`config.mk`:
```
export PLATFORM = ihp-sg13g2
export DESIGN_NAME = xgmii_tx_framer
export DESIGN_NICKNAME = d
export VERILOG_FILES = /design/src/rtl/xgmii_tx_framer.sv
export SDC_FILE = /design/constraint.sdc
export NUM_CORES = 1
export LEC_CHECK = 0
export ABC_AREA = 1
export BUFFER_PORTS_ARGS = -buffer_cell sg13g2_buf_2
export CORE_MARGIN = 25
export CORE_UTILIZATION = 50
export DETAILED_ROUTE_END_ITERATION = 16
export PLACE_DENSITY = 0.81
export SLEW_MARGIN = 40
export SYNTH_ARGS = -nofsm -noshare
export SYNTH_HDL_FRONTEND = slang
export SYNTH_SLANG_ARGS = --single-unit
```
`constraint.sdc`:
```
create_clock -name i_clk -period 1.3 [get_ports i_clk]
set_input_delay 0.065 -clock i_clk [delete_from_list [all_inputs] [get_ports i_clk]]
set_output_delay 0.065 -clock i_clk [all_outputs]
set_load 0.05 [all_outputs]
```
`src/rtl/xgmii_tx_framer.sv`:
```
// XGMII transmit framer: wraps a 32-bit MAC frame stream with Start/preamble/SFD,
// Terminate and inter-packet gap, keeping Start on the first transfer of each 64-bit block.
module xgmii_tx_framer #(
    parameter int W_DATA        = 32,
    parameter int MIN_IPG_XFERS = 3
) (
    input  logic                  i_clk,
    input  logic                  i_rst_n,
    input  logic [W_DATA-1:0]     s_data,
    input  logic                  s_valid,
    input  logic                  s_last,
    input  logic [W_DATA/8-1:0]   s_keep,
    output logic                  s_ready,
    output logic [W_DATA-1:0]     o_txd,
    output logic [W_DATA/8-1:0]   o_txc,
    output logic                  o_blk_sof,
    output logic                  o_err_underrun
);
    localparam int NL = W_DATA / 8;
    localparam int KW = $clog2(NL) + 1;
    localparam int CW = (MIN_IPG_XFERS > 2) ? $clog2(MIN_IPG_XFERS) : 1;
    localparam logic [CW-1:0] IPG_LAST = CW'(MIN_IPG_XFERS - 1);

    localparam logic [7:0] C_IDLE  = 8'h07;
    localparam logic [7:0] C_START = 8'hFB;
    localparam logic [7:0] C_TERM  = 8'hFD;
    localparam logic [7:0] C_ERR   = 8'hFE;
    localparam logic [7:0] C_PRE   = 8'h55;
    localparam logic [7:0] C_SFD   = 8'hD5;

    typedef enum logic [2:0] {
        S_IDLE, S_PREAMBLE, S_DATA, S_TERM, S_IPG, S_DROP
    } state_t;

    // With a zero gap the framer may re-arm directly after Terminate.
    localparam state_t S_AFTER_TERM = (MIN_IPG_XFERS == 0) ? S_IDLE : S_IPG;

    state_t            state_q, state_d;
    logic [W_DATA-1:0] txd_q, txd_d;
    logic [NL-1:0]     txc_q, txc_d;
    logic              s_ready_q, s_ready_d;
    logic              blk_sof_q, blk_sof_d;
    logic              sof_nxt_q, sof_nxt_d;
    logic              err_q, err_d;
    logic [CW-1:0]     ipg_cnt_q, ipg_cnt_d;

    logic [KW-1:0]     keep_cnt;
    logic [W_DATA-1:0] term_txd;
    logic [NL-1:0]     term_txc;

    always_comb begin
        keep_cnt = '0;
        for (int i = 0; i < NL; i++) begin
            keep_cnt = keep_cnt + KW'(s_keep[i]);
        end
    end

    // Terminate lands right after the last valid byte; popcount keeps it framed even for sparse masks.
    genvar gi;
    generate
        for (gi = 0; gi < NL; gi++) begin : g_term_lane
            assign term_txd[8*gi +: 8] = (KW'(gi) < keep_cnt)  ? s_data[8*gi +: 8] :
                                         (KW'(gi) == keep_cnt) ? C_TERM : C_IDLE;
            assign term_txc[gi]        = (KW'(gi) >= keep_cnt);
        end
    endgenerate

    always_comb begin
        state_d   = state_q;
        txd_d     = {NL{C_IDLE}};
        txc_d     = '1;
        s_ready_d = 1'b0;
        err_d     = 1'b0;
        ipg_cnt_d = ipg_cnt_q;
        blk_sof_d = sof_nxt_q;
        sof_nxt_d = ~sof_nxt_q;

        unique case (state_q)
            S_IDLE: begin
                if (s_valid && sof_nxt_q) begin
                    txd_d   = {C_PRE, C_PRE, C_PRE, C_START};
                    txc_d   = 4'b0001;
                    state_d = S_PREAMBLE;
                end
            end
            S_PREAMBLE: begin
                txd_d     = {C_SFD, C_PRE, C_PRE, C_PRE};
                txc_d     = '0;
                s_ready_d = 1'b1;
                state_d   = S_DATA;
            end
            S_DATA: begin
                if (s_valid && s_ready_q) begin
                    if (!s_last) begin
                        txd_d     = s_data;
                        txc_d     = '0;
                        s_ready_d = 1'b1;
                    end else if (keep_cnt == KW'(NL)) begin
                        txd_d   = s_data;
                        txc_d   = '0;
                        state_d = S_TERM;
                    end else begin
                        txd_d     = term_txd;
                        txc_d     = term_txc;
                        ipg_cnt_d = '0;
                        state_d   = S_AFTER_TERM;
                    end
                end else begin
                    txd_d     = {NL{C_ERR}};
                    err_d     = 1'b1;
                    s_ready_d = 1'b1;
                    state_d   = S_DROP;
                end
            end
            S_TERM: begin
                txd_d     = {C_IDLE, C_IDLE, C_IDLE, C_TERM};
                ipg_cnt_d = '0;
                state_d   = S_AFTER_TERM;
            end
            S_IPG: begin
                if (ipg_cnt_q == IPG_LAST) begin
                    state_d = S_IDLE;
                end else begin
                    ipg_cnt_d = ipg_cnt_q + 1'b1;
                end
            end
            S_DROP: begin
                s_ready_d = 1'b1;
                if (s_valid && s_ready_q && s_last) begin
                    s_ready_d = 1'b0;
                    ipg_cnt_d = '0;
                    state_d   = S_AFTER_TERM;
                end
            end
            default: state_d = S_IDLE;
        endcase
    end

    always_ff @(posedge i_clk) begin
        if (!i_rst_n) begin
            state_q   <= S_IDLE;
            txd_q     <= {NL{C_IDLE}};
            txc_q     <= '1;
            s_ready_q <= 1'b0;
            blk_sof_q <= 1'b0;
            sof_nxt_q <= 1'b1;
            err_q     <= 1'b0;
            ipg_cnt_q <= '0;
        end else begin
            state_q   <= state_d;
            txd_q     <= txd_d;
            txc_q     <= txc_d;
            s_ready_q <= s_ready_d;
            blk_sof_q <= blk_sof_d;
            sof_nxt_q <= sof_nxt_d;
            err_q     <= err_d;
            ipg_cnt_q <= ipg_cnt_d;
        end
    end

    assign s_ready        = s_ready_q;
    assign o_txd          = txd_q;
    assign o_txc          = txc_q;
    assign o_blk_sof      = blk_sof_q;
    assign o_err_underrun = err_q;

endmodule

```
`ihp-sg13g2_excerpts/config.mk`:
```
# Excerpt of ihp-sg13g2/config.mk
# A value set with ?= is a default, which the design's own settings replace.
export DONT_USE_CELLS += \
sg13g2_lgcp_1 \
sg13g2_sighold \
sg13g2_slgcp_1 \
sg13g2_dfrbp_2
export IO_PLACER_V ?= Metal2
export IO_PLACER_H ?= Metal3
export CORE_MARGIN ?= 17.5
export PLACE_DENSITY ?= 0.65
export MIN_ROUTING_LAYER    ?= Metal2
export MAX_ROUTING_LAYER    ?= Metal5
```
`ihp-sg13g2_excerpts/tech.lef`:
```
# Excerpt of ihp-sg13g2/lef/sg13g2_tech.lef
LAYER Metal1
  TYPE ROUTING ;
  DIRECTION HORIZONTAL ;
  PITCH 0.42 ;
  WIDTH 0.16 ;
END Metal1
LAYER Metal2
  TYPE ROUTING ;
  DIRECTION VERTICAL ;
  PITCH 0.48 ;
  WIDTH 0.20 ;
END Metal2
LAYER Metal3
  TYPE ROUTING ;
  DIRECTION HORIZONTAL ;
  PITCH 0.42 ;
  WIDTH 0.20 ;
END Metal3
LAYER Metal4
  TYPE ROUTING ;
  DIRECTION VERTICAL ;
  PITCH 0.48 ;
  WIDTH 0.20 ;
END Metal4
LAYER Metal5
  TYPE ROUTING ;
  DIRECTION HORIZONTAL ;
  PITCH 0.42 ;
  WIDTH 0.20 ;
END Metal5
# Excerpt of ihp-sg13g2/lef/sg13g2_stdcell.lef
SITE CoreSite
  CLASS CORE ;
  SIZE 0.48 BY 3.78 ;
END CoreSite
```
`ihp-sg13g2_excerpts/setRC.tcl`:
```
# Excerpt of ihp-sg13g2/setRC.tcl
# kohm/um and pF/um, for estimates until the routed wires are extracted.
set_layer_rc -layer Metal2 -resistance 2.53519E-03 -capacitance 1.69121E-04
set_layer_rc -layer Metal3 -resistance 1.54329E-03 -capacitance 1.82832E-04
set_layer_rc -layer Metal4 -resistance 6.31424E-04 -capacitance 1.66454E-04
set_layer_rc -layer Metal5 -resistance 6.84051E-04 -capacitance 8.57431E-05
set_wire_rc -signal -resistance 2.07259E-03 -capacitance 1.73072E-04
set_wire_rc -clock -resistance 2.48603E-03 -capacitance 1.44812E-04
```
`ihp-sg13g2_excerpts/cells.lib`:
```
/* Excerpt of the cell library that the flow read, with its values unchanged. It holds, for a
   selection of cell families, the type with the most total area after synthesis (run 1). It also
   covers part of the worst setup path after synthesis (run 1). Delay tables are given for some arcs
   of that path. Everything else is left out. */
/* ihp-sg13g2/lib/sg13g2_stdcell_typ_1p20V_25C.lib */
library (sg13g2_stdcell_typ_1p20V_25C) {
  delay_model : table_lookup;
  capacitive_load_unit (1,pf);
  leakage_power_unit : "1pW";
  time_unit : "1ns";
  voltage_unit : "1V";
  nom_temperature : 25;
  nom_voltage : 1.2;
  operating_conditions (sg13g2_stdcell_typ_1p20V_25C) {
    process : 1;
    temperature : 25;
    voltage : 1.2;
  }
  lu_table_template (TIMING_DELAY_7x7ds1) {
    variable_1 : input_net_transition;
    variable_2 : total_output_net_capacitance;
  }
  cell (sg13g2_a21oi_1) {
    area : 9.072;
    cell_leakage_power : 114.477;
    pin (Y) {
      direction : "output";
      function : "!((A1*A2)+B1)";
    }
    pin (A1) {
      direction : "input";
      capacitance : 0.00301392;
    }
    pin (A2) {
      direction : "input";
      capacitance : 0.00304949;
    }
    pin (B1) {
      direction : "input";
      capacitance : 0.00287829;
    }
  }
  cell (sg13g2_dfrbpq_1) {
    area : 48.9888;
    cell_leakage_power : 510.516;
    pin (Q) {
      direction : "output";
      function : "IQ";
    }
    pin (CLK) {
      direction : "input";
      capacitance : 0.00276968;
    }
    pin (D) {
      direction : "input";
      capacitance : 0.00141962;
    }
    pin (RESET_B) {
      direction : "input";
      capacitance : 0.00508666;
    }
    ff (IQ,IQN) {
      clear : "RESET_B'";
      clocked_on : "CLK";
      next_state : "D";
    }
  }
  cell (sg13g2_inv_1) {
    area : 5.4432;
    pin (Y) {
      direction : "output";
      function : "!(A)";
      timing () {
        related_pin : "A";
        timing_sense : negative_unate;
        timing_type : combinational;
        cell_rise (TIMING_DELAY_7x7ds1) {
          index_1 ("0.0186, 0.0966, 0.174, 0.3294, 0.6408, 1.263, 2.5074");
          index_2 ("0.001, 0.0234, 0.039, 0.0648, 0.108, 0.18, 0.3");
          values ( \
            "0.0205647, 0.0848969, 0.128137, 0.199515, 0.318905, 0.518173, 0.849492", \
            "0.0398334, 0.127379, 0.172342, 0.243951, 0.363448, 0.563548, 0.894211", \
            "0.0494593, 0.16103, 0.211237, 0.285953, 0.405855, 0.604919, 0.93662", \
            "0.06145, 0.213087, 0.276414, 0.363301, 0.491278, 0.693125, 1.02497", \
            "0.0755205, 0.288689, 0.374069, 0.487653, 0.64212, 0.86334, 1.20383", \
            "0.0904964, 0.386189, 0.508826, 0.663145, 0.869187, 1.1435, 1.52963", \
            "0.103076, 0.507299, 0.680755, 0.904929, 1.19043, 1.56201, 2.05537" \
          );
        }
      }
    }
    pin (A) {
      direction : "input";
      capacitance : 0.00286745;
    }
  }
  cell (sg13g2_nand2_1) {
    area : 7.2576;
    cell_leakage_power : 81.2456;
    pin (Y) {
      direction : "output";
      function : "!(A*B)";
    }
    pin (A) {
      direction : "input";
      capacitance : 0.00288593;
    }
    pin (B) {
      direction : "input";
      capacitance : 0.00297812;
    }
  }
  cell (sg13g2_nand2_2) {
    area : 10.8864;
    pin (Y) {
      direction : "output";
      function : "!(A*B)";
      timing () {
        related_pin : "B";
        timing_sense : negative_unate;
        timing_type : combinational;
        cell_fall (TIMING_DELAY_7x7ds1) {
          index_1 ("0.0186, 0.0966, 0.174, 0.3294, 0.6408, 1.263, 2.5074");
          index_2 ("0.001, 0.0468, 0.078, 0.1296, 0.216, 0.36, 0.6");
          values ( \
            "0.0335398, 0.133185, 0.199677, 0.309473, 0.493418, 0.799786, 1.31017", \
            "0.0573555, 0.170153, 0.237361, 0.347459, 0.53152, 0.838136, 1.34871", \
            "0.0707263, 0.201703, 0.271956, 0.383336, 0.567648, 0.874229, 1.38559", \
            "0.0874377, 0.253501, 0.332187, 0.450887, 0.638709, 0.946017, 1.45676", \
            "0.109149, 0.33448, 0.431088, 0.567201, 0.771483, 1.08904, 1.60204", \
            "0.141235, 0.454795, 0.580609, 0.752435, 0.993675, 1.34648, 1.8855", \
            "0.190172, 0.620193, 0.797667, 1.02807, 1.33693, 1.76615, 2.37824" \
          );
        }
      }
    }
    pin (A) {
      direction : "input";
      capacitance : 0.00559162;
    }
    pin (B) {
      direction : "input";
      capacitance : 0.00571313;
    }
  }
  cell (sg13g2_nor2_1) {
    area : 7.2576;
    cell_leakage_power : 82.9235;
    pin (Y) {
      direction : "output";
      function : "!(A+B)";
    }
    pin (A) {
      direction : "input";
      capacitance : 0.00304068;
    }
    pin (B) {
      direction : "input";
      capacitance : 0.00291906;
    }
  }
}
```
; ---- The excerpt's cells in the synthesized netlist (run 1)
[synth_cells_by_type]
columns = cell, n, total_area_um2
row1 = dfrbpq_1, 45, 2204.5
row2 = nand2_1, 50, 362.9
row3 = a21oi_1, 33, 299.4
row4 = nor2_1, 28, 203.2
row5 = inv_1, 19, 103.4
row6 = nand2_2, 6, 65.3
row7 = types not in the excerpt (16), 55, 511.6
row8 = total, 236, 3750.3

; ---- Slew, load and delay along the worst setup path after synthesis (run 1)
; No wires, ideal clock.
[synth_launch]
kind = register -> register
launch_clock_arrival_ns = 0.0000
[synth_arcs]
columns = cell, arc, edges, input_transition_ns, fanout, output_load_pF, cell_delay_ns, t_out_ns
row1 = dfrbpq_1, CLK -> Q, rise -> rise, 0.0000, 2, 0.0560, 0.3030, 0.3030
row2 = nand2_2, B -> Y, rise -> fall, 0.2336, 6, 0.0182, 0.1314, 0.4344
row3 = inv_1, A -> Y, fall -> rise, 0.0892, 5, 0.0175, 0.1010, 0.5354
row4 = a21oi_1, A2 -> Y, rise -> fall, 0.0880, 2, 0.0056, 0.0905, 0.6259
row5 = nor3_1, C -> Y, fall -> rise, 0.0594, 4, 0.0119, 0.1668, 0.7927
row6 = nand2_1, A -> Y, rise -> fall, 0.1881, 2, 0.0056, 0.0960, 0.8887
row7 = a21oi_1, B1 -> Y, fall -> rise, 0.0728, 1, 0.0030, 0.0755, 0.9642
row8 = nor2_1, B -> Y, rise -> fall, 0.0608, 1, 0.0014, 0.0347, 0.9989
[synth_path_end]
arrival_time_ns = 0.9989
t_required_ns = 1.1764
path_slack_ns = 0.1775

==> metrics.md, run 1 <==
| Metric | Value |
|---|---|
| Slew Viols, Final | 0 |
| Fraction of layout cells with a size suffix above 1 | 26.0% |
| IO Pins | slightly below 80 |
| Crit path DAT | 1.26 ns |
| PortBufs | 78 |
| Number of global-route vias before repair | 1918 |
| Internal power | 0.00260 W |
| Pwr/cell area | 705 nW/um^2 |
| Period utilization | 88.7% |
| Nets | 420 |
| Cell variety after synth | 22 |
| Worst skew pair latency | 0.23 ns |
| Hold Crit Class | input pin to flip-flop |
| #FFs+latches synth | 45 |
| Max Root-Sink Buffers | 2 |
| Largest cells by area after synthesis | dfrbpq_1, nand2_1, a21oi_1 |
| Final wirelength | 8780 um |
| Final core occ | 70.4% |
| WS Path Type | flip-flop to flip-flop |
| Die area | 18700 sq um |
| Mapped Cells | 236 |
| Hold path depth | 3 |
| Post-route ant nets | 0 |
| Dpl cells | 366 |
| Most frequent cells after synthesis | nand2_1, dfrbpq_1, a21oi_1, nor2_1, inv_1 |
| Max Clock Skew | just over 0.006 ns |
| Fmax | 867 MHz |
| Crit. End Element | flip-flop |
| Initial antenna violation count | 0 |
| Chip Width | between 100 and 150 um |
| First-pass GRT wire length | 13000 um |
| Count of final hold-check violations | 0 |
| Root Buffer | buf_4 |
| Crit path max fanout | 5 |
| GRT Util Overall | around 6.6% |
| DRC Markers | 0 |
| Pins over their fanout limit | 0 |
| Reg clk slew, reported paths | 0.05 ns |
| Post-synthesis sequential area ratio | approximately 59% |
| # setup viols final | 0 |
| Post-synth design cell area | 3750 sq um |
| Sw Pwr | 0.000949 W |
| Clock Sinks | 45 |
| Grt ovf | 0 |
| Worst Max-Slew Pin Slew | about 0.28 ns |
| Post-layout min period | around 1.2 ns |
| Antenna Cells | 0 |
| DPL Wire Length | 7390 um |
| Vias per Instance | 4.93 |
| Row count | 22 |
| Leakage | 157 nW |
| CTS Buf Count | 9 |
| H-tree Lvls | 3 |
| Initial Utilization | around 52% |
| Drt pass-1 iters | 4 |
| Leading area contributor after synthesis | dfrbpq_1 |
| Primary FF master, synth | dfrbpq_1 |
| Yosys synthesis warning count | 1 |
| Max transition margin | 88.7% |
| Clock Power Share | ~16% |
| DR iter-0 viols | 156 |
| Post-synth top area share | roughly three fifths |
| Core Region | 7150 sq um |
| Comb power frac | 24.5% |
| Die height | 137 um |
| WL per Instance | 23.0 um |
| RePlAce Congestion | 0.530 |
| Synthesis-to-layout area growth | 34.2% |
| Finished Layout Cells | 381 |
| Sw Ratio | roughly a quarter |
| Pin count of the biggest net entering global routing | 9 |
| Syn avg cell area | 15.9 sq um |
| Top-count cell post-synth | nand2_1 |
| Status | finished, final reports clean |
| Type of origin of the critical path | flip-flop |
| Via total after detailed routing | 1877 |
| Worst R2R Path Depth | 7 |
| CP required | around 1.4 ns |
| Sequential power share | about three fifths |
| Worst VDD drop | between 10 and 15 mV |
| Max-cap violations | 0 |
| CTS tree | built |
| Postcts setup bufs | 0 |
| Tap cell count | 0 |
## path summary, 6_finish.rpt
path | startpoint | end | slack [ns]
max | state_q[2] | o_txd[17] | 0.15
min | s_data[17] | o_txd[17] | 0.02
max reg2reg | state_q[2] | o_txd[17] | 0.15
min reg2reg | ipg_cnt_q[0] | ipg_cnt_q[0] | 0.30
## logic make-up after synthesis
family	after synthesis	share of synthesized area, %
other cells	1	0.194
compound gates	40	9.82
flops	45	58.8
simple gates	121	26.2
buf+inv	29	5.03
## layout make-up
type,instances,area (sq um)
sequential,45,2200
fill,362,2110
multi-input combinational,161,1360
timing repair buffer,95,860
tie,45,327
inverter,23,132
clock buffer,9,131
clock inverter,3,16.3
## worst max-delay path, cell delays in order, from the launching register on
cell and delay [ns]:
dfrbpq_1 0.23, inv_1 0.09, nand2_1 0.11, nor2b_1 0.09
nor3_1 0.19, buf_2 0.16, o21ai_1 0.08, nand2b_1 0.09
## per-stage QoR
step / setup slack, ns / setup TNS [ns] / instance area [sq um] / hold slack (ns) / power (W)
floorplan: 0.177 / 0 / 4070 / 0.150 / 0.00272
global placement: 0.198 / 0 / 4820 / 0.232 / 0.00300
detailed placement: 0.129 / 0 / 4820 / 0.242 / 0.00301
CTS: 0.162 / 0 / 4990 / 0.00278 / 0.00357
global route: -0.0211 / -0.0228 / 5030 / 0.0000487 / 0.00371
finish: 0.147 / 0 / 5030 / 0.0170 / 0.00355
## layout by cell type (no fill, tap or decap)
master and n:
a21o_1 1, a21oi_1 33, a22oi_1 1, and2_1 1
buf_1 13, buf_2 79, buf_4 9, dfrbpq_1 45
dlygate4sd3_1 3, inv_1 22, inv_2 4, nand2_1 50
nand2_2 6, nand2b_1 3, nand3_1 18, nand3b_1 2
nand4_1 3, nor2_1 28, nor2b_1 1, nor3_1 8
nor4_2 1, o21ai_1 5, tiehi 45
## state kept, by name (all words and copies together) (netlist names)
name,flops
o_txd,32
s_ready,1
o_blk_sof,1
o_err_underrun,1
state_q,3
ipg_cnt_q,2
o_txc,4
blk_sof_d,1
## repair_timing
item                                   CTS  global route
endpoints found under the hold margin    1             2
setup endpoints to repair                0             3
hold buffers                             1             2
gates resized for setup                  0             1
## per-layer routing
layer   vias to the layer above  global-route usage [%]  wire length [um]
Metal4                        0                   0.328               309
Metal3                       46                    9.68              3540
Metal2                      783                    17.4              4930
Metal1                     1048                       -                 -
Metal5                        -                       0                 0
## power by group through the flow
| stage | logic, W | registers, W | clock network, W |
|---|---|---|---|
| floorplan | 0.000282 | 0.00244 | 0 |
| global placement | 0.000853 | 0.00214 | 0 |
| detailed placement | 0.000863 | 0.00215 | 0 |
| CTS | 0.000867 | 0.00213 | 0.000571 |
| global route | 0.000954 | 0.00214 | 0.000624 |
| finish | 0.000868 | 0.00213 | 0.000553 |
Power figures use the tool's default switching activity.
==> run 2, diff against run 1 <==
==> constraint.sdc (replaced) <==
create_clock -name i_clk -period 1.3 [get_ports i_clk]
set_input_delay 0.13 -clock i_clk [delete_from_list [all_inputs] [get_ports i_clk]]
set_output_delay 0.13 -clock i_clk [all_outputs]
set_load 0.05 [all_outputs]
==> run 2 against run 1 <==
  * Register-to-register slack barely moved
  * Die area is the same
  * Sequential share of layout area increased by 0.46 points
  * Count of clock-buffer cells in the layout unchanged
  * Global-route usage decreased by 0.41 points
  * Combinational power decreased by 1%
  * Critical path depth increased by 1
  * First-iteration DRC count grew 3.2%
  * Sequential cell count unchanged
  * Via count decreased by 0.91%
  * Sequential power barely moved
  * Largest cell class unchanged
==> metrics.md, run 2 (synthesis results as in run 1) <==
| Metric | Value |
|---|---|
| Crit path max fanout | 8 |
| Chip Width | 137 um |
| Multi-input logic area | 1350 sq um |
| Pins over their fanout limit | 0 |
| Drt pass-1 iters | 4 |
| Max Clock Skew | 0.0104 ns |
| Post-route ant nets | 0 |
| PortBufs | 78 |
| Grt ovf | 0 |
| RePlAce Congestion | 0.529 |
| Comb power frac | 24.2% |
| Internal power | 0.00259 W |
| Worst VDD drop | 8.06 mV |
| GRT Util Overall | 6.20% |
| Nets | 418 |
| Sw Ratio | a little over a quarter |
| Initial antenna violation count | 0 |
| Sequential power share | 59.9% |
| Final wirelength | 8450 um |
| Top cell by count, worst path | inv_1 |
| Die height | 137 um |
| Critical path's largest stage delay | 0.21 ns |
| WL Metal4 | 156 um |
| Worst-path cell chain | inv_1 -> nor2_1 -> nand2_2 -> inv_1 -> buf_1 -> o21ai_1 -> nand2b_1 -> nand3_1 |
| Leakage | 160 nW |
| Crit-path leading delay family | buffers and inverters |
| Pwr/cell area | 713 nW/um^2 |
| CTS Hold Buffers Added | 0 |
| Pin count of the biggest net entering global routing | 9 |
| Fillers | 359 |
| Most frequent cells in the layout | buf_2, nand2_1, dfrbpq_1, tiehi, a21oi_1 |
| # setup viols final | 0 |
| Vias per Instance | approximately 5 |
| CTS Buf Count | 9 |
| Slew Viols, Final | 0 |
| Fmax | roughly 860 MHz |
| Die area | 18700 sq um |
| Number of global-route vias before repair | 1834 |
| H-tree Lvls | 3 |
| Max Root-Sink Buffers | 2 |
| Unrepaired setup endpoints after global routing | false |
| Hold Crit Class | input pin to flip-flop |
| Fin Setup TNS | 0 ns |
| IO Pins | 79 |
| Metal2 Wirelength | between 4000 and 5000 um |
| Type of origin of the critical path | flip-flop |
| Metal3 WL | 3560 um |
| FF+latch area | 2200 sq um |
| Post-layout min period | 1.17 ns |
| Final WS setup | 0.133 ns |
| Max FFs per register | 32 |
| WL per Instance | 22.3 um |
| Root Buffer | buf_4 |
| DRC Markers | 0 |
| Worst skew pair latency | 0.23 ns |
| Max-cap violations | 0 |
| CP required | 1.40 ns |
| Reg clk slew, reported paths | 0.05 ns |
| Max transition margin | 88.2% |
| Worst Max-Slew Pin Slew | 0.296 ns |
| Antenna Cells | 0 |
| Sw Pwr | 0.000958 W |
| Slowest CP cell | dfrbpq_1 |
| Status | finished, final reports clean |
| Crit path DAT | 1.27 ns |
| Top layer in use | Metal5 |
| Period utilization | 89.8% |
| DR iter-0 viols | between 150 and 200 |
| DPL Wire Length | around 7000 um |
| Crit. End Element | flip-flop |
| Row count | 22 |
| Postcts setup bufs | 0 |
| Resize count post-CTS | 0 |
| Worst Path Buf+Inv | 3 |
| Clock Sinks | 45 |
| Fraction of layout cells with a size suffix above 1 | between 20% and 30% |
| Overall Power | 0.00355 W |
| CTS tree | built |
| Synthesis-to-layout area growth | 32.8% |
| Core Region | slightly above 7000 sq um |
| Pre-CTS WS | 0.0735 ns |
| Clock Power Share | 15.9% |
| Count of final hold-check violations | 0 |
| Commonest non-fill, non-tap cell in the layout | buf_2 |
| WS Path Type | flip-flop to flip-flop |
| First-pass GRT wire length | 12200 um |
| Final core occ | a little over two thirds |
| Initial Utilization | 52.5% |
| Via total after detailed routing | 1860 |
| Tap cell count | 0 |
-- run 2: path summary, 6_finish.rpt --
path,startpoint,to,slack (ns),depth (start not counted)
worst max register to register,state_q[1],o_txd[1],0.13,8
worst max-delay path,state_q[1],o_txd[1],0.13,8
worst min-delay path,i_rst_n,blk_sof_d,0.07,2
worst min register to register,ipg_cnt_q[0],ipg_cnt_q[0],0.30,2
-- run 2: metal layers --
layer / vias up / track usage, %
Metal1: 1049 / -
Metal2: 777 / 16.5
Metal3: 32 / 9.08
Metal4: 2 / 0.0757
Metal5: - / 0
-- run 2: final cells by class --
class                      count  area share (%)
clock buffer                   9            2.62
multi-input combinational    161            27.1
clock inverter                 3           0.328
sequential                    45            44.3
inverter                      23            2.66
tie                           45            6.56
timing repair buffer          93            16.4
-- run 2: worst reg2reg max path, delay by kind of cell, from the launching register on --
kind / cells / stage delay [ns]
buf+inv: 3 / 0.42
compound gates: 1 / 0.07
simple gates: 4 / 0.34
flops: 1 / 0.21
-- run 2: per-stage QoR --
step | hold slack [ns] | instances | cell area, sq um
CTS | 0.0663 | 379 | 4980
global route | 0.0522 | 379 | 4980
finish | 0.0729 | 379 | 4980
global placement | 0.271 | 367 | 4830
floorplan | 0.215 | 280 | 4070
detailed placement | 0.285 | 367 | 4830
-- run 2: power groups by stage --
| stage | Clock, W | Combinational, W | Sequential [W] |
|---|---|---|---|
| 5_1_grt | 0.000633 | 0.000933 | 0.00213 |
| 4_1_cts | 0.000583 | 0.000863 | 0.00212 |
| 6_report | 0.000565 | 0.000859 | 0.00212 |
| 3_5_place_dp | 0 | 0.000861 | 0.00215 |
| 3_3_place_gp | 0 | 0.000853 | 0.00214 |
| 2_1_floorplan | 0 | 0.000282 | 0.00244 |
==> run 3, diff against run 2 <==
--- a/config.mk
+++ b/config.mk
@@ -6,7 +6,7 @@
 export NUM_CORES = 1
 export LEC_CHECK = 0
 export ABC_AREA = 1
-export BUFFER_PORTS_ARGS = -buffer_cell sg13g2_buf_2
+export BUFFER_PORTS_ARGS = -buffer_cell sg13g2_buf_4
 export CORE_MARGIN = 25
 export CORE_UTILIZATION = 50
 export DETAILED_ROUTE_END_ITERATION = 16
==> run 3 against run 2 <==
  * Sequential power hardly changed
  * Maximum frequency increased by 3.4%
  * Cell count grew 0.53%
  * Cell area increased by 9.2%
  * Via count is 3.5% higher
  * Setup slack improved by 0.038 ns
  * Power rose by 3.1%
  * Critical endpoint is now o_txd[23]
  * Clock power decreased by 3.7%
  * Non-clock buffer count up 2
  * Sequential share of layout area decreased by 3.7 points
  * Wire length up 4.6%
==> metrics.md, run 3 (synthesis results as in run 1) <==
| Metric | Value |
|---|---|
| PortBufs | 78 |
| Internal power | around 0.0027 W |
| Crit path DAT | between 1 and 1.5 ns |
| Tap cell count | 0 |
| RePlAce Congestion | roughly 0.53 |
| Vias per Instance | 5.06 |
| Sw Ratio | 26.3% |
| Max-cap violations | 0 |
| Core Region | between 7000 and 8000 sq um |
| Synthesis-to-layout area growth | 44.9% |
| Top cell by count, worst path | buf_1 |
| Worst Path Buf+Inv | 3 |
| Row count | 22 |
| Pwr/cell area | 673 nW/um^2 |
| Die height | 137 um |
| Number of global-route vias before repair | 1914 |
| Unrepaired setup endpoints after global routing | false |
| Hold path depth | 3 |
| RR Endpoint | o_txd[23] |
| Crit. End Element | flip-flop |
| Hold Crit Class | input pin to flip-flop |
| Worst-path cell chain | nand2_2 -> inv_1 -> buf_1 -> buf_1 -> nand2_1 -> a21oi_1 -> nor2_1 |
| Status | finished, final reports clean |
| H-tree Lvls | 3 |
| Root Buffer | buf_4 |
| DPL Wire Length | 7510 um |
| Hold_sp | i_rst_n |
| Clock Power Share | 14.9% |
| Initial antenna violation count | 0 |
| Crit path max fanout | 8 |
| Slew Viols, Final | 0 |
| DR iter-0 viols | 142 |
| Metal2 Wirelength | 4930 um |
| Die area | 18700 sq um |
| Via total after detailed routing | 1926 |
| Post-route ant nets | 0 |
| Nets | 420 |
| DRC Markers | 0 |
| Period utilization | 86.9% |
| Max Clock Skew | 0.00914 ns |
| R2r startpoint | s_ready |
| Pins over their fanout limit | 0 |
| Commonest non-fill, non-tap cell in the layout | buf_4 |
| Leakage | 144 nW |
| Slowest CP cell | dfrbpq_1 |
| GRT Util Overall | 6.74% |
| WS Path Type | flip-flop to flip-flop |
| Sw Pwr | 0.000961 W |
| Metal3 WL | 3670 um |
| Fmax | 886 MHz |
| Max Root-Sink Buffers | 2 |
| Initial Utilization | 52.5% |
| Antenna Cells | 0 |
| Post-layout min period | 1.13 ns |
| # setup viols final | 0 |
| Type of origin of the critical path | flip-flop |
| WL per Instance | 23.2 um |
| Final WS setup | 0.171 ns |
| Pre-CTS WS | 0.0625 ns |
| Reg2Reg Setup Slack | approximately 0.17 ns |
| Comb power frac | 26.7% |
| Final core occ | 76.1% |
| Pin count of the biggest net entering global routing | 9 |
| Sequential power share | 58.4% |
| Overall Power | 0.00366 W |
| IO Pins | 79 |
| Critical path's largest stage delay | 0.20 ns |
| CTS Hold Buffers Added | 0 |
| Hold Path Sink | o_blk_sof |
| Grt ovf | 0 |
| CP required | 1.40 ns |
| CTS tree | built |
| Reg clk slew, reported paths | 0.04 ns |
| Max FFs per register | 32 |
| Max transition margin | 89.3% |
| Clock Sinks | 45 |
| Worst R2R Path Depth | 7 |
| Crit-path leading delay family | buffers and inverters |
| Worst skew pair latency | 0.23 ns |
| Drt pass-1 iters | 4 |
| Count of final hold-check violations | 0 |
| Postcts setup bufs | 0 |
| Worst VDD drop | about 7 mV |
| Worst Max-Slew Pin Slew | about 0.27 ns |
| WL Metal4 | around 240 um |
| CTS Buf Count | 9 |
| Fraction of layout cells with a size suffix above 1 | between 20% and 30% |
| Hold Slack | 0.0747 ns |
| First-pass GRT wire length | ~13000 um |
| Chip Width | 137 um |
| Final wirelength | approximately 8800 um |
| Most frequent cells in the layout | buf_4, nand2_1, dfrbpq_1, tiehi, a21oi_1 |
| Fin Setup TNS | 0 ns |
run 3: cell count changes in the layout (fill, tap and decap cells not counted), sizes merged:
cell / delta
buf: +2
run 3: stage by stage:
stage	instance area, sq um	cells
floorplan	4070	280
global placement	5270	369
detailed placement	5270	369
CTS	5420	381
global route	5440	381
finish	5440	381
run 3: cell type report:
| class | count | area (sq um) |
|---|---|---|
| inverters | 23 | 132 |
| repair buffers | 95 | 1260 |
| clock buffers | 9 | 131 |
| fillers | 325 | 1710 |
| clock inverters | 3 | 16.3 |
| flip-flops and latches | 45 | 2200 |
| tie cells | 45 | 327 |
| multi-input cells | 161 | 1370 |
run 3: how the worst max path moves through the flow:
| stage | startpoint | to | slack [ns] | cells past startpoint |
|---|---|---|---|---|
| final | s_ready | o_txd[23] | 0.17 | 7 |
| after global placement | s_keep[1] | o_txd[25] | 0.13 | 9 |
| after detailed placement | s_keep[1] | o_txd[20] | 0.06 | 11 |
| after global routing | state_q[1] | o_txd[1] | 0.05 | 8 |
| after CTS | state_q[2] | o_txd[6] | 0.08 | 7 |
| after floorplan | s_ready | o_txd[4] | 0.18 | 7 |
run 3: what timing repair did:
item	4_1_cts	5_1_grt
endpoints found under the setup margin	0	4
gates resized for setup	0	2
endpoints found under the hold margin	0	0
run 3: worst min-delay path, cell delays in order:
cell and delay, ns:
buf_4 0.06, nand2_1 0.04, inv_1 0.03
run 3: per-layer routing:
layer	vias up	share of wire, %	track usage, %
Metal1	1048	-	-
Metal2	829	56	18.1
Metal5	-	0	0
Metal4	0	2.7	0
Metal3	49	42	9.84
run 3: power groups by stage:
stage	registers, W	clock network [W]	logic (W)
2_1_floorplan	0.00244	0	0.000282
3_3_place_gp	0.00215	0	0.000960
3_5_place_dp	0.00216	0	0.000974
4_1_cts	0.00214	0.000566	0.000977
5_1_grt	0.00215	0.000619	0.00106
6_report	0.00214	0.000544	0.000978
